<file path="config.mk">
export PLATFORM = asap7
export DESIGN_NAME = arbiter_control
export DESIGN_NICKNAME = d
export VERILOG_FILES = /design/src/rtl/arbiter_pkg.sv /design/src/rtl/arbiter_control.sv
export SDC_FILE = /design/constraint.sdc
export NUM_CORES = 1
export LEC_CHECK = 0
export BUFFER_PORTS_ARGS = -buffer_cell BUFx2_ASAP7_75t_R
export CAP_MARGIN = 5
export CORE_ASPECT_RATIO = 1.4
export CORE_MARGIN = 1.5
export CORE_UTILIZATION = 45
export CORNER = TC
export DETAILED_ROUTE_END_ITERATION = 6
export PLACE_DENSITY = 0.78
export SLEW_MARGIN = 20
export SYNTH_ARGS = -nofsm -noshare
export SYNTH_HDL_FRONTEND = slang
export SYNTH_SLANG_ARGS = --single-unit
</file>
<file path="constraint.sdc">
# times in ps, capacitances in fF
create_clock -name clk -period 420 [get_ports clk]
set_input_delay 42 -clock clk [delete_from_list [all_inputs] [get_ports clk]]
set_output_delay 42 -clock clk [all_outputs]
set_load 3 [all_outputs]
</file>
<file path="src/rtl/arbiter_pkg.sv">
// Shared types and select-line encodings for the I/D-cache memory arbiter.
package arbiter_pkg;

    typedef enum logic [1:0] {
        IDLE     = 2'd0,
        SERVE_I  = 2'd1,
        SERVE_D  = 2'd2,
        PREFETCH = 2'd3
    } arb_state_t;

    // Which cache was granted most recently; used to break ties.
    typedef enum logic {
        GRANT_I = 1'b0,
        GRANT_D = 1'b1
    } grant_t;

    localparam logic [1:0] ADDR_I    = 2'b00;
    localparam logic [1:0] ADDR_D    = 2'b01;
    localparam logic [1:0] ADDR_PF   = 2'b10;
    localparam logic [1:0] ADDR_NONE = 2'b11;

    localparam logic [1:0] RW_I      = 2'b00;
    localparam logic [1:0] RW_D      = 2'b01;
    localparam logic [1:0] RW_PF     = 2'b10;
    localparam logic [1:0] RW_IDLE   = 2'b11;

    localparam logic [1:0] RESP_I    = 2'b00;
    localparam logic [1:0] RESP_D    = 2'b01;
    localparam logic [1:0] RESP_PF   = 2'b10;
    localparam logic [1:0] RESP_NONE = 2'b11;

    localparam int LINE_OFFSET_W = 5;

endpackage

</file>
<file path="src/rtl/arbiter_control.sv">
// Sequencing FSM for the shared I/D-cache physical-memory arbiter.
// Round-robin on simultaneous requests, optional next-line I prefetch.
module arbiter_control
    import arbiter_pkg::*;
#(
    parameter bit PREFETCH_EN = 1'b1,
    parameter int LINE_BYTES  = (1 << LINE_OFFSET_W),
    parameter int CNT_W       = 16
) (
    input  logic             clk,
    input  logic             rst_n,
    input  logic             icache_read_i,
    input  logic             icache_write_i,
    input  logic [31:0]      icache_address_i,
    input  logic             dcache_read_i,
    input  logic             dcache_write_i,
    input  logic             resp_o,
    output logic [1:0]       addr_sel,
    output logic [1:0]       rw_sel,
    output logic             mem_wdata_sel,
    output logic             mem_rdata_sel,
    output logic [1:0]       resp_sel,
    output logic [31:0]      prefetch_addr,
    output logic [CNT_W-1:0] prefetch_cnt
);

    localparam int OFF_W = $clog2(LINE_BYTES);
    localparam int LW    = 32 - OFF_W;

    arb_state_t       state_q, state_d;
    grant_t           grant_q, grant_d;
    logic [31:0]      pfa_q, pfa_d;
    logic [CNT_W-1:0] cnt_q, cnt_d;

    logic          req_i, req_d;
    logic [LW-1:0] line;
    logic [LW-1:0] line_next;
    logic          wrap;
    logic          unused_addr_bits;

    assign req_i     = icache_read_i | icache_write_i;
    assign req_d     = dcache_read_i | dcache_write_i;
    assign line      = icache_address_i[31:OFF_W];
    assign line_next = line + LW'(1);
    // The line after the top of the address space would wrap to 0; never prefetch it.
    assign wrap      = &line;
    // Byte offset within the line is irrelevant to the prefetch target.
    assign unused_addr_bits = ^icache_address_i[OFF_W-1:0];

    assign prefetch_addr = pfa_q;
    assign prefetch_cnt  = cnt_q;

    // State, grant history, prefetch address and counter registers.
    always_ff @(posedge clk or negedge rst_n) begin
        if (!rst_n) begin
            state_q <= IDLE;
            grant_q <= GRANT_I;
            pfa_q   <= '0;
            cnt_q   <= '0;
        end else begin
            state_q <= state_d;
            grant_q <= grant_d;
            pfa_q   <= pfa_d;
            cnt_q   <= cnt_d;
        end
    end

    // Next-state logic: arbitration in IDLE, hold each transfer until resp_o.
    always_comb begin
        state_d = state_q;
        grant_d = grant_q;
        pfa_d   = pfa_q;
        cnt_d   = cnt_q;
        case (state_q)
            IDLE: begin
                // On a tie the side that did not win last time goes first.
                if (req_i && (!req_d || grant_q == GRANT_D)) begin
                    state_d = SERVE_I;
                    grant_d = GRANT_I;
                end else if (req_d) begin
                    state_d = SERVE_D;
                    grant_d = GRANT_D;
                end
            end
            SERVE_I: begin
                if (resp_o) begin
                    state_d = IDLE;
                    if (!wrap) begin
                        pfa_d = {line_next, {OFF_W{1'b0}}};
                    end
                    // A waiting D-cache request takes priority over speculation.
                    if (PREFETCH_EN && !req_d && !wrap) begin
                        state_d = PREFETCH;
                    end
                end
            end
            SERVE_D: begin
                if (resp_o) begin
                    state_d = IDLE;
                end
            end
            PREFETCH: begin
                if (resp_o) begin
                    state_d = IDLE;
                    if (cnt_q != '1) begin
                        cnt_d = cnt_q + CNT_W'(1);
                    end
                end
            end
            default: state_d = IDLE;
        endcase
    end

    // Moore decode of the datapath select lines from the current state.
    always_comb begin
        addr_sel      = ADDR_NONE;
        rw_sel        = RW_IDLE;
        resp_sel      = RESP_NONE;
        mem_wdata_sel = 1'b0;
        mem_rdata_sel = 1'b0;
        case (state_q)
            SERVE_I: begin
                addr_sel = ADDR_I;
                rw_sel   = RW_I;
                resp_sel = RESP_I;
            end
            SERVE_D: begin
                addr_sel      = ADDR_D;
                rw_sel        = RW_D;
                resp_sel      = RESP_D;
                mem_wdata_sel = 1'b1;
                mem_rdata_sel = 1'b1;
            end
            PREFETCH: begin
                addr_sel = ADDR_PF;
                rw_sel   = RW_PF;
                resp_sel = RESP_PF;
            end
            default: ;
        endcase
    end

endmodule

</file>
==> run_summary.xml, run 1 <==
<?xml version="1.0" encoding="UTF-8"?>
<metrics>
  <group name="synthesis">
    <metric name="async_reset_ff_frac" unit="">1.00</metric>
    <metric name="synth_top_cells_by_area" unit="">DFFASRHQNx1_ASAP7_75t_R (41%), XNOR2x2_ASAP7_75t_R (12%), AOI21x1_ASAP7_75t_R (8.0%)</metric>
    <metric name="synthesis.instances" unit="">294</metric>
    <metric name="syn-cell-area" unit="µm²">42.4</metric>
    <metric name="synth_largest_type_area_fraction" unit="">0.412</metric>
    <metric name="yosys_most_used_dff" unit="">DFFASRHQNx1_ASAP7_75t_R</metric>
    <metric name="yosysSeqAreaShare" unit="">0.412</metric>
    <metric name="ys_warn_count" unit="">1</metric>
    <metric name="synth_common_cells" unit="">INVx1_ASAP7_75t_R (47), DFFASRHQNx1_ASAP7_75t_R (46), XNOR2x2_ASAP7_75t_R (31)</metric>
    <metric name="synth.most_common_cell" unit="">INVx1_ASAP7_75t_R</metric>
    <metric name="synth.lib_cells_used.distinct" unit="">31</metric>
    <metric name="synth_area_leader_cell" unit="">DFFASRHQNx1_ASAP7_75t_R</metric>
    <metric name="syn_area_per_cell" unit="µm²">0.144</metric>
    <metric name="number_of_storage_elements_in_the_synthesis_netlist" unit="">46</metric>
  </group>
  <group name="power">
    <metric name="power.ir.vdd_worst" unit="V">0.00404</metric>
    <metric name="power.density" unit="nW/µm²">12900</metric>
    <metric name="design_power_total" unit="W">0.000670</metric>
    <metric name="lkg_pwr" unit="nW">34.2</metric>
  </group>
  <group name="sta">
    <metric name="fin_crit" unit="ps">316</metric>
    <metric name="worst_slew_pin_slew" unit="ps">206</metric>
    <metric name="timing.setup.tns" unit="ps">0</metric>
    <metric name="finalHoldWorstSlack" unit="ps">8.27</metric>
    <metric name="post-route-period-util" unit="">0.753</metric>
    <metric name="maxClockFrequency" unit="MHz">3160</metric>
    <metric name="clock_skew" unit="ps">4.47</metric>
    <metric name="report.final.hold_viol_count" unit="">0</metric>
    <metric name="report.final.slew_viol_count" unit="">0</metric>
    <metric name="timing.max_slew.rel_slack" unit="">0.356</metric>
    <metric name="setup_violations" unit="">0</metric>
    <metric name="rsz_0062_raised_after_global_routing" unit="">no</metric>
  </group>
  <group name="worst_setup_path">
    <metric name="cp_top_family" unit="">simple AND/OR/NAND/NOR gates</metric>
    <metric name="cp_common_cell" unit="">OR3x1_ASAP7_75t_R</metric>
    <metric name="critical_path_required" unit="ps">461</metric>
    <metric name="critical_path.max_stage_delay" unit="ps">81</metric>
    <metric name="path_class" unit="">reg2reg</metric>
    <metric name="crit_arrival" unit="ps">358</metric>
    <metric name="start_kind" unit="">flip-flop</metric>
    <metric name="crit_slowest_cell" unit="">DFFASRHQNx1_ASAP7_75t_R</metric>
    <metric name="critical_path_cell_by_cell" unit="">OR3x1 &gt; OR4x1 &gt; OR3x1 &gt; OR3x1 &gt; XNOR2x2</metric>
    <metric name="max_fanout_on_critical_path" unit="">6</metric>
    <metric name="critical_path_buf_inv_count" unit="">0</metric>
    <metric name="critical_path.endpoint_type" unit="">flip-flop</metric>
  </group>
  <group name="finish">
    <metric name="finalNetCount" unit="">456</metric>
    <metric name="insertedDiodeCount" unit="">0</metric>
    <metric name="area_growth" unit="%">23.0</metric>
    <metric name="share_of_final_layout_standard_cells_stronger_than_drive_strength_1" unit="">0.428</metric>
  </group>
  <group name="floorplanning">
    <metric name="boundaryPins" unit="">95</metric>
    <metric name="die_height" unit="µm">14.5</metric>
    <metric name="initial_core_util" unit="">0.458</metric>
    <metric name="fp.dieArea" unit="µm²">162</metric>
    <metric name="dieWidth" unit="µm">11.2</metric>
    <metric name="placeableCoreArea" unit="µm²">92.5</metric>
    <metric name="cell_rows" unit="">42</metric>
  </group>
  <group name="clock_tree">
    <metric name="postCtsHoldBufs" unit="">1</metric>
    <metric name="cts_root_buffer" unit="">BUFx4_ASAP7_75t_R</metric>
    <metric name="post_cts.repair.setup_buffers" unit="">0</metric>
    <metric name="clockBufferDepth" unit="">2</metric>
    <metric name="cts_made_buffers" unit="">5</metric>
    <metric name="cts.sinks" unit="">46</metric>
    <metric name="worstSkewPairLatency" unit="ps">59</metric>
    <metric name="clk_transition_reported_paths" unit="ps">29</metric>
    <metric name="post_cts_resized" unit="">0</metric>
    <metric name="clock_tree.htree_level_count" unit="">2</metric>
    <metric name="tritoncts" unit="">done</metric>
  </group>
  <group name="detailed_routing">
    <metric name="routed_via_density" unit="">6.03</metric>
    <metric name="firstDrtPassIters" unit="">4</metric>
    <metric name="initialDrtViolationCount" unit="">29</metric>
    <metric name="route.detailed.wl_per_inst" unit="µm">1.71</metric>
    <metric name="detail_route.drc_violations" unit="">0</metric>
    <metric name="ant_nets" unit="">0</metric>
    <metric name="finalWirelength" unit="µm">858</metric>
    <metric name="routed_vias" unit="">3029</metric>
  </group>
  <group name="placement">
    <metric name="routabilityCongestion" unit="">0.510</metric>
    <metric name="dp.final_hpwl" unit="µm">675</metric>
    <metric name="placement.io_buffers" unit="">84</metric>
  </group>
  <group name="global_routing">
    <metric name="first_global_vias" unit="">2918</metric>
    <metric name="grt_max_degree" unit="">47</metric>
    <metric name="grt.overflow.total" unit="">0</metric>
    <metric name="grt_util_all_layers" unit="">0.0645</metric>
    <metric name="grt_first_pass_wirelength" unit="µm">1380</metric>
  </group>
  <group name="run">
    <metric name="cap_violations" unit="">0</metric>
  </group>
  <group name="status">
    <metric name="status" unit="">completed</metric>
  </group>
  <group name="worst_hold_path">
    <metric name="timing.hold.worst.class" unit="">in2reg</metric>
  </group>
</metrics>
[where the power goes]
part,internal [W],switching (W)
Clock,0.0000391,0.0000433
Combinational,0.000156,0.000182
Sequential,0.000207,0.0000432
[kinds of logic (layout without fill, tap and decap cells)]
family          Yosys count  after routing  synth area share
flops                    46             46             0.412
buf+inv                  67            142             0.100
simple gates             78             78             0.182
other cells               2             51           0.00206
compound gates           67             67             0.175
xor+xnor                 34             34             0.129
[layer usage]
metal / wire length, µm / part of all wire / vias up / GRT usage
M1: - / - / 1167 / -
M2: 272 / 0.32 / 1641 / 0.120
M3: 450 / 0.52 / 166 / 0.139
M4: 86 / 0.10 / 55 / 0.0293
M5: 48 / 0.056 / 0 / 0.0246
M6: 0 / 0 / 0 / 0
M7: 0 / 0 / - / 0
[flip-flops by register name (all words and copies together) (netlist names)]
signal and flops:
prefetch_addr 27, grant_q 1, state_q 2, prefetch_cnt 16
[layout make-up]
type                       count  area (µm²)
clock buffer                   7       0.860
clock inverter                 1       0.102
fill                         540        40.4
inverter                      47        2.06
multi-input combinational    179        20.6
sequential                    46        17.4
tap                           84        2.45
tie                           51        2.23
timing repair buffer          87        6.37
[tightest hold or removal path: stages]
cell and delay, ps:
BUFx2_ASAP7_75t_R 20, OAI21x1_ASAP7_75t_R 14, AOI21x1_ASAP7_75t_R 8
[through the flow]
stage / cells / area (µm²) / setup WS [ps] / utilization
detailed placement: 493 / 51.1 / 88.2 / 0.552
floorplan: 343 / 44.5 / 116 / -
CTS: 502 / 52.1 / 105 / 0.563
global route: 502 / 52.1 / 98.8 / 0.563
global placement: 493 / 51.1 / 90.1 / 0.552
finish: 502 / 52.1 / 104 / 0.563
[worst paths after layout]
path	to	startpoint	slack (ps)	cells past startpoint
max	prefetch_cnt[13]	prefetch_cnt[2]	104	5
min	state_q[0]	resp_o	8	3
max reg2reg	prefetch_cnt[13]	prefetch_cnt[2]	104	5
min reg2reg	prefetch_cnt[15]	prefetch_cnt[15]	58	1
max in group asynchronous	prefetch_addr[16]	rst_n	359	1
min in group asynchronous	prefetch_cnt[12]	rst_n	17	1
[cell usage in the layout, fill, tap and decap left out, types with 2 or more instances in the layout]
| cell | count |
|---|---|
| OR5x1_ASAP7_75t_R | 2 |
| OA21x2_ASAP7_75t_R | 29 |
| BUFx8_ASAP7_75t_R | 2 |
| INVx1_ASAP7_75t_R | 47 |
| OR2x2_ASAP7_75t_R | 5 |
| AND4x1_ASAP7_75t_R | 13 |
| TIELOx1_ASAP7_75t_R | 5 |
| AOI21x1_ASAP7_75t_R | 29 |
| TIEHIx1_ASAP7_75t_R | 46 |
| NAND2x1_ASAP7_75t_R | 3 |
| AND2x2_ASAP7_75t_R | 10 |
| XNOR2x2_ASAP7_75t_R | 31 |
| AND5x1_ASAP7_75t_R | 2 |
| OAI21x1_ASAP7_75t_R | 5 |
| DFFASRHQNx1_ASAP7_75t_R | 46 |
| BUFx2_ASAP7_75t_R | 85 |
| NOR2x1_ASAP7_75t_R | 2 |
| AND4x2_ASAP7_75t_R | 2 |
| AND3x1_ASAP7_75t_R | 9 |
| BUFx3_ASAP7_75t_R | 2 |
| XOR2x2_ASAP7_75t_R | 2 |
| OR3x1_ASAP7_75t_R | 18 |
| BUFx4_ASAP7_75t_R | 5 |
| OR4x1_ASAP7_75t_R | 9 |
No activity file was read; power rests on OpenSTA's default activity.
==> run 2, diff against run 1 <==
Clock period 420 ps to 320 ps, I/O delays scaled along.
==> run 2 against run 1 <==
  * Worst hold slack worse by 4.3 ps
  * Global-route usage is 0.24 points higher
  * Final cell count rose by 2.4%
  * Cell area is 2.0% higher
  * Via count up 1.5%
  * Die area stayed put
  * Total power up 34%
  * Setup slack worse by 83 ps
  * First-iteration DRC count is 62% higher
  * Fmax rose by 5.7%
==> run_summary.xml, run 2 (synthesis results as in run 1) <==
<?xml version="1.0" encoding="UTF-8"?>
<metrics>
  <group name="status">
    <metric name="status" unit="">completed</metric>
  </group>
  <group name="clock_tree">
    <metric name="worstSkewPairLatency" unit="ps">57</metric>
    <metric name="cts_made_buffers" unit="">5</metric>
    <metric name="clock_tree.htree_level_count" unit="">2</metric>
    <metric name="post_cts_resized" unit="">0</metric>
    <metric name="tritoncts" unit="">done</metric>
    <metric name="clk_transition_reported_paths" unit="ps">25</metric>
    <metric name="clockBufferDepth" unit="">2</metric>
    <metric name="cts_root_buffer" unit="">BUFx4_ASAP7_75t_R</metric>
    <metric name="cts.sinks" unit="">46</metric>
  </group>
  <group name="worst_setup_path">
    <metric name="crit_slowest_cell" unit="">DFFASRHQNx1_ASAP7_75t_R</metric>
    <metric name="r2r-start" unit="">prefetch_cnt[5]</metric>
    <metric name="critical_path.endpoint_type" unit="">flip-flop</metric>
    <metric name="critical_path_required" unit="ps">361</metric>
    <metric name="max_fanout_on_critical_path" unit="">5</metric>
    <metric name="critical_path_cell_by_cell" unit="">OR4x1 &gt; OR4x1 &gt; OR3x1 &gt; OR3x1 &gt; XNOR2x2</metric>
    <metric name="crit_arrival" unit="ps">341</metric>
    <metric name="critical_path.max_stage_delay" unit="ps">76</metric>
    <metric name="start_kind" unit="">flip-flop</metric>
    <metric name="r2r.worst_path.cells" unit="">5</metric>
    <metric name="critical_path_buf_inv_count" unit="">0</metric>
    <metric name="r2r_slack" unit="ps">21</metric>
    <metric name="critical_path_depth" unit="">5</metric>
    <metric name="cp_top_family" unit="">simple AND/OR/NAND/NOR gates</metric>
    <metric name="reg2reg_to" unit="">prefetch_cnt[13]</metric>
    <metric name="path_class" unit="">reg2reg</metric>
  </group>
  <group name="floorplanning">
    <metric name="fp.dieArea" unit="µm²">162</metric>
    <metric name="initial_core_util" unit="">0.458</metric>
    <metric name="boundaryPins" unit="">95</metric>
    <metric name="cell_rows" unit="">42</metric>
    <metric name="placeableCoreArea" unit="µm²">92.5</metric>
    <metric name="dieWidth" unit="µm">11.2</metric>
    <metric name="die_height" unit="µm">14.5</metric>
  </group>
  <group name="placement">
    <metric name="numPlacedInstances" unit="">502</metric>
    <metric name="placement.io_buffers" unit="">84</metric>
    <metric name="routabilityCongestion" unit="">0.506</metric>
    <metric name="dp.final_hpwl" unit="µm">702</metric>
  </group>
  <group name="run">
    <metric name="cap_violations" unit="">0</metric>
  </group>
  <group name="detailed_routing">
    <metric name="firstDrtPassIters" unit="">2</metric>
    <metric name="routed_vias" unit="">3075</metric>
    <metric name="initialDrtViolationCount" unit="">47</metric>
    <metric name="routed_via_density" unit="">5.98</metric>
    <metric name="ant_nets" unit="">0</metric>
    <metric name="detail_route.drc_violations" unit="">0</metric>
    <metric name="finalWirelength" unit="µm">885</metric>
    <metric name="route.detailed.wl_per_inst" unit="µm">1.72</metric>
  </group>
  <group name="worst_hold_path">
    <metric name="whs_endpoint" unit="">prefetch_addr[24]</metric>
    <metric name="timing.hold.worst.class" unit="">in2reg</metric>
    <metric name="min_path_cells" unit="">3</metric>
    <metric name="worstHoldStart" unit="">icache_address_i[24]</metric>
  </group>
  <group name="finish">
    <metric name="layout_commonest_cell" unit="">BUFx2_ASAP7_75t_R</metric>
    <metric name="largest_register_ffs" unit="">27</metric>
    <metric name="fin_cells" unit="">514</metric>
    <metric name="layout_common_cells" unit="">BUFx2_ASAP7_75t_R (89), INVx1_ASAP7_75t_R (47), DFFASRHQNx1_ASAP7_75t_R (46), TIEHIx1_ASAP7_75t_R (46), XNOR2x2_ASAP7_75t_R (31)</metric>
    <metric name="area_growth" unit="%">25.5</metric>
    <metric name="finalNetCount" unit="">468</metric>
    <metric name="finish.utilization" unit="">0.575</metric>
    <metric name="share_of_final_layout_standard_cells_stronger_than_drive_strength_1" unit="">0.444</metric>
    <metric name="filler_cell_count" unit="">522</metric>
    <metric name="insertedDiodeCount" unit="">0</metric>
  </group>
  <group name="sta">
    <metric name="fin_crit" unit="ps">299</metric>
    <metric name="setup_violations" unit="">0</metric>
    <metric name="post-route-period-util" unit="">0.935</metric>
    <metric name="worst_slew_pin_slew" unit="ps">201</metric>
    <metric name="report.final.slew_viol_count" unit="">0</metric>
    <metric name="clock_skew" unit="ps">3.23</metric>
    <metric name="timing.setup.tns" unit="ps">0</metric>
    <metric name="maxClockFrequency" unit="MHz">3340</metric>
    <metric name="report.final.hold_viol_count" unit="">0</metric>
    <metric name="rsz_0062_raised_after_global_routing" unit="">no</metric>
    <metric name="timing.max_slew.rel_slack" unit="">0.371</metric>
  </group>
  <group name="global_routing">
    <metric name="grt.overflow.total" unit="">0</metric>
    <metric name="grt_first_pass_wirelength" unit="µm">1420</metric>
    <metric name="first_global_vias" unit="">3041</metric>
    <metric name="grt_util_all_layers" unit="">0.0669</metric>
    <metric name="grt_max_degree" unit="">47</metric>
  </group>
  <group name="power">
    <metric name="lkg_pwr" unit="nW">35.8</metric>
    <metric name="power.density" unit="nW/µm²">16900</metric>
    <metric name="power.ir.vdd_worst" unit="V">0.00541</metric>
    <metric name="design_power_total" unit="W">0.000897</metric>
  </group>
</metrics>
-- run 2: cell count changes in the layout (fill, tap and decap cells not counted) --
cell / delta
INVx5_ASAP7_75t_R: -1
BUFx6f_ASAP7_75t_R: +1
BUFx8_ASAP7_75t_R: -1
BUFx10_ASAP7_75t_R: +1
BUFx3_ASAP7_75t_R: +8
BUFx2_ASAP7_75t_R: +4
-- run 2: stage by stage --
stage	hold WS [ps]	area [µm²]	setup WS, ps
floorplan	10.8	44.5	16.0
global placement	55.7	51.9	28.3
detailed placement	56.2	51.9	24.7
CTS	0.394	52.9	20.7
global route	1.63	53.2	13.8
finish	3.94	53.2	20.7
-- run 2: report_power, final --
part | internal [W] | switching, W
logic | 0.000217 | 0.000256
registers | 0.000271 | 0.0000443
clock network | 0.0000549 | 0.0000533
total | 0.000544 | 0.000353
-- run 2: worst reg2reg max path, stage by stage (launching register included) --
cell and delay [ps]:
DFFASRHQNx1_ASAP7_75t_R 76, OR4x1_ASAP7_75t_R 45, OR4x1_ASAP7_75t_R 48, OR3x1_ASAP7_75t_R 47, OR3x1_ASAP7_75t_R 38, XNOR2x2_ASAP7_75t_R 30
-- run 2: layer usage --
metal | GRT usage | part of all wire | up-vias | wire length, µm
M1 | - | - | 1190 | -
M2 | 0.118 | 0.32 | 1645 | 279
M5 | 0.0313 | 0.069 | 0 | 61
M7 | 0 | 0 | - | 0
M6 | 0 | 0 | 0 | 0
M3 | 0.147 | 0.52 | 185 | 459
M4 | 0.0290 | 0.096 | 55 | 85
-- run 2: repair_timing --
action | CTS | global route
hold buffers | 1 | 3
endpoints found under the hold margin | 1 | 3
setup buffers | 0 | 0
-- run 2: layout make-up --
class	count	area, µm²	share of cell area
tie cells	51	2.23	0.0420
inverters	47	2.06	0.0387
clock buffers	8	0.962	0.0181
multi-input cells	179	20.6	0.387
repair buffers	99	7.44	0.140
flip-flops and latches	46	17.4	0.328
well taps	84	2.45	0.0461
-- run 2: how the worst max path moves through the flow --
stage                               start          endpoint  slack (ps)
after floorplan                state_q[0]   prefetch_cnt[6]          16
after global placement    prefetch_cnt[5]  prefetch_cnt[13]          28
after detailed placement  prefetch_cnt[5]  prefetch_cnt[13]          25
after CTS                 prefetch_cnt[5]  prefetch_cnt[13]          21
after global routing      prefetch_cnt[5]  prefetch_cnt[13]          14
final                     prefetch_cnt[5]  prefetch_cnt[13]          21
==> run 3, diff against run 2 <==
Settings changed: PLACE_DENSITY 0.78 to 0.71.
==> run 3 against run 2 <==
  * First-iteration DRC count is 83% higher
  * Non-clock buffer count is 2 lower
  * Clock power is 12% lower
  * Register-to-register slack hardly changed
  * Wire length is 3.8% lower
  * Die area stayed put
  * Worst hold slack worse by 1.6 ps
  * Combinational power hardly changed
  * Final cell count is 0.58% lower
  * Global-route usage is 0.20 points lower
  * Cell area is 0.60% lower
  * Setup slack worse by 1.4 ps
==> run_summary.xml, run 3 (synthesis results as in run 1) <==
<?xml version="1.0" encoding="UTF-8"?>
<metrics>
  <group name="worst_setup_path">
    <metric name="r2r-start" unit="">prefetch_cnt[5]</metric>
    <metric name="critical_path.max_stage_delay" unit="ps">76</metric>
    <metric name="max_fanout_on_critical_path" unit="">5</metric>
    <metric name="critical_path_required" unit="ps">360</metric>
    <metric name="start_kind" unit="">flip-flop</metric>
    <metric name="crit_slowest_cell" unit="">DFFASRHQNx1_ASAP7_75t_R</metric>
    <metric name="critical_path.endpoint_type" unit="">flip-flop</metric>
    <metric name="worst_setup_path_startpoint" unit="">prefetch_cnt[5]</metric>
    <metric name="cp_top_family" unit="">simple AND/OR/NAND/NOR gates</metric>
    <metric name="path_class" unit="">reg2reg</metric>
    <metric name="critical_path_buf_inv_count" unit="">0</metric>
    <metric name="critical_path_cell_by_cell" unit="">OR4x1 &gt; OR4x1 &gt; OR3x1 &gt; OR3x1 &gt; XNOR2x2</metric>
    <metric name="crit_arrival" unit="ps">341</metric>
  </group>
  <group name="global_routing">
    <metric name="first_global_vias" unit="">2943</metric>
    <metric name="grt_first_pass_wirelength" unit="µm">1380</metric>
    <metric name="grt_util_all_layers" unit="">0.0649</metric>
    <metric name="grt.overflow.total" unit="">0</metric>
    <metric name="grt_max_degree" unit="">47</metric>
  </group>
  <group name="floorplanning">
    <metric name="initial_core_util" unit="">0.458</metric>
    <metric name="die_height" unit="µm">14.5</metric>
    <metric name="fp.dieArea" unit="µm²">162</metric>
    <metric name="cell_rows" unit="">42</metric>
    <metric name="boundaryPins" unit="">95</metric>
    <metric name="dieWidth" unit="µm">11.2</metric>
    <metric name="placeableCoreArea" unit="µm²">92.5</metric>
  </group>
  <group name="clock_tree">
    <metric name="worstSkewPairLatency" unit="ps">57</metric>
    <metric name="cts_root_buffer" unit="">BUFx4_ASAP7_75t_R</metric>
    <metric name="clockBufferDepth" unit="">2</metric>
    <metric name="clock_tree.htree_level_count" unit="">2</metric>
    <metric name="cts_made_buffers" unit="">5</metric>
    <metric name="post_cts.repair.setup_buffers" unit="">0</metric>
    <metric name="cts.sinks" unit="">46</metric>
    <metric name="tritoncts" unit="">done</metric>
    <metric name="clk_transition_reported_paths" unit="ps">27</metric>
  </group>
  <group name="finish">
    <metric name="layout_commonest_cell" unit="">BUFx2_ASAP7_75t_R</metric>
    <metric name="share_of_final_layout_standard_cells_stronger_than_drive_strength_1" unit="">0.440</metric>
    <metric name="post-route-cell-area" unit="µm²">52.8</metric>
    <metric name="layout_common_cells" unit="">BUFx2_ASAP7_75t_R (88), INVx1_ASAP7_75t_R (47), DFFASRHQNx1_ASAP7_75t_R (46), TIEHIx1_ASAP7_75t_R (46), XNOR2x2_ASAP7_75t_R (31)</metric>
    <metric name="insertedDiodeCount" unit="">0</metric>
    <metric name="largest_register_ffs" unit="">27</metric>
    <metric name="filler_cell_count" unit="">544</metric>
    <metric name="finalNetCount" unit="">466</metric>
    <metric name="fin_cells" unit="">511</metric>
    <metric name="area_growth" unit="%">24.7</metric>
  </group>
  <group name="worst_hold_path">
    <metric name="timing.hold.worst.class" unit="">in2reg</metric>
    <metric name="worstHoldStart" unit="">icache_address_i[24]</metric>
  </group>
  <group name="sta">
    <metric name="clock_skew" unit="ps">3.02</metric>
    <metric name="report.final.hold_viol_count" unit="">0</metric>
    <metric name="timing.max_slew.rel_slack" unit="">0.307</metric>
    <metric name="post-route-period-util" unit="">0.940</metric>
    <metric name="fin_crit" unit="ps">301</metric>
    <metric name="report.final.slew_viol_count" unit="">0</metric>
    <metric name="finalHoldWorstSlack" unit="ps">2.36</metric>
    <metric name="setup_violations" unit="">0</metric>
    <metric name="maxClockFrequency" unit="MHz">3330</metric>
    <metric name="worst_slew_pin_slew" unit="ps">222</metric>
    <metric name="timing.setup.tns" unit="ps">0</metric>
    <metric name="rsz_0062_raised_after_global_routing" unit="">no</metric>
  </group>
  <group name="detailed_routing">
    <metric name="routed_via_density" unit="">5.98</metric>
    <metric name="finalWirelength" unit="µm">851</metric>
    <metric name="ant_nets" unit="">0</metric>
    <metric name="routed_vias" unit="">3057</metric>
    <metric name="initialDrtViolationCount" unit="">86</metric>
    <metric name="route.detailed.wl_per_inst" unit="µm">1.67</metric>
    <metric name="firstDrtPassIters" unit="">2</metric>
    <metric name="detail_route.drc_violations" unit="">0</metric>
  </group>
  <group name="placement">
    <metric name="dp.final_hpwl" unit="µm">672</metric>
    <metric name="placement.io_buffers" unit="">84</metric>
    <metric name="cell_area_reported_after_detailed_placement" unit="µm²">51.8</metric>
    <metric name="numPlacedInstances" unit="">500</metric>
    <metric name="routabilityCongestion" unit="">0.522</metric>
  </group>
  <group name="power">
    <metric name="power.density" unit="nW/µm²">16700</metric>
    <metric name="power.ir.vdd_worst" unit="V">0.00538</metric>
    <metric name="lkg_pwr" unit="nW">35.4</metric>
  </group>
  <group name="run">
    <metric name="cap_violations" unit="">0</metric>
  </group>
  <group name="status">
    <metric name="status" unit="">completed</metric>
  </group>
</metrics>
-- run 3: cell types whose count changed in the layout (fill, tap and decap cells not counted) --
cell and change:
BUFx6f_ASAP7_75t_R +1, BUFx10_ASAP7_75t_R -1, BUFx3_ASAP7_75t_R -3, INVx3_ASAP7_75t_R +1, BUFx2_ASAP7_75t_R -1
-- run 3: cell type report --
class,count,area [µm²],share of cell area
multi-input cells,179,20.6,0.390
flip-flops and latches,46,17.4,0.330
inverters,47,2.06,0.0389
well taps,84,2.45,0.0464
tie cells,51,2.23,0.0422
clock inverters,1,0.0729,0.00138
clock buffers,6,0.685,0.0130
repair buffers,97,7.32,0.139
-- run 3: worst min-delay path, cell delays in order --
cell	delay (ps)
BUFx2_ASAP7_75t_R	16
XNOR2x2_ASAP7_75t_R	22
AOI21x1_ASAP7_75t_R	8
-- run 3: what timing repair did --
item	CTS	global route
hold buffers	1	3
endpoints found under the hold margin	1	3
resized for setup	0	0
-- run 3: report_power, final --
group | internal, W | leakage [nW] | switching (W)
logic | 0.000218 | 25.9 | 0.000254
registers | 0.000271 | 8.59 | 0.0000426
clock network | 0.0000402 | 0.912 | 0.0000543
total | 0.000529 | 35.4 | 0.000351
-- run 3: through the flow --
stage	util	worst slack [ps]	total power, W
2_1_floorplan	-	16.0	0.000678
5_1_grt	0.571	13.7	0.000918
3_5_place_dp	0.560	25.9	0.000797
4_1_cts	0.569	20.7	0.000889
3_3_place_gp	0.560	27.2	0.000794
6_report	0.571	19.3	0.000880
-- run 3: worst paths after layout --
| check | cells past startpoint | slack [ps] | to |
|---|---|---|---|
| max | 5 | 19 | prefetch_cnt[13] |
| min | 3 | 2 | prefetch_addr[24] |
| max reg2reg | 5 | 19 | prefetch_cnt[13] |
| min reg2reg | 1 | 61 | prefetch_cnt[15] |
| max in group asynchronous | 1 | 259 | prefetch_addr[26] |
| min in group asynchronous | 1 | 8 | prefetch_addr[20] |
-- run 3: per-layer routing --
layer | vias to the layer above | GRT usage | routed length (µm)
M7 | - | 0 | 0
M6 | 0 | 0 | 0
M5 | 0 | 0.0248 | 45
M4 | 51 | 0.0318 | 80
M3 | 155 | 0.135 | 425
M2 | 1665 | 0.125 | 299
M1 | 1186 | - | -
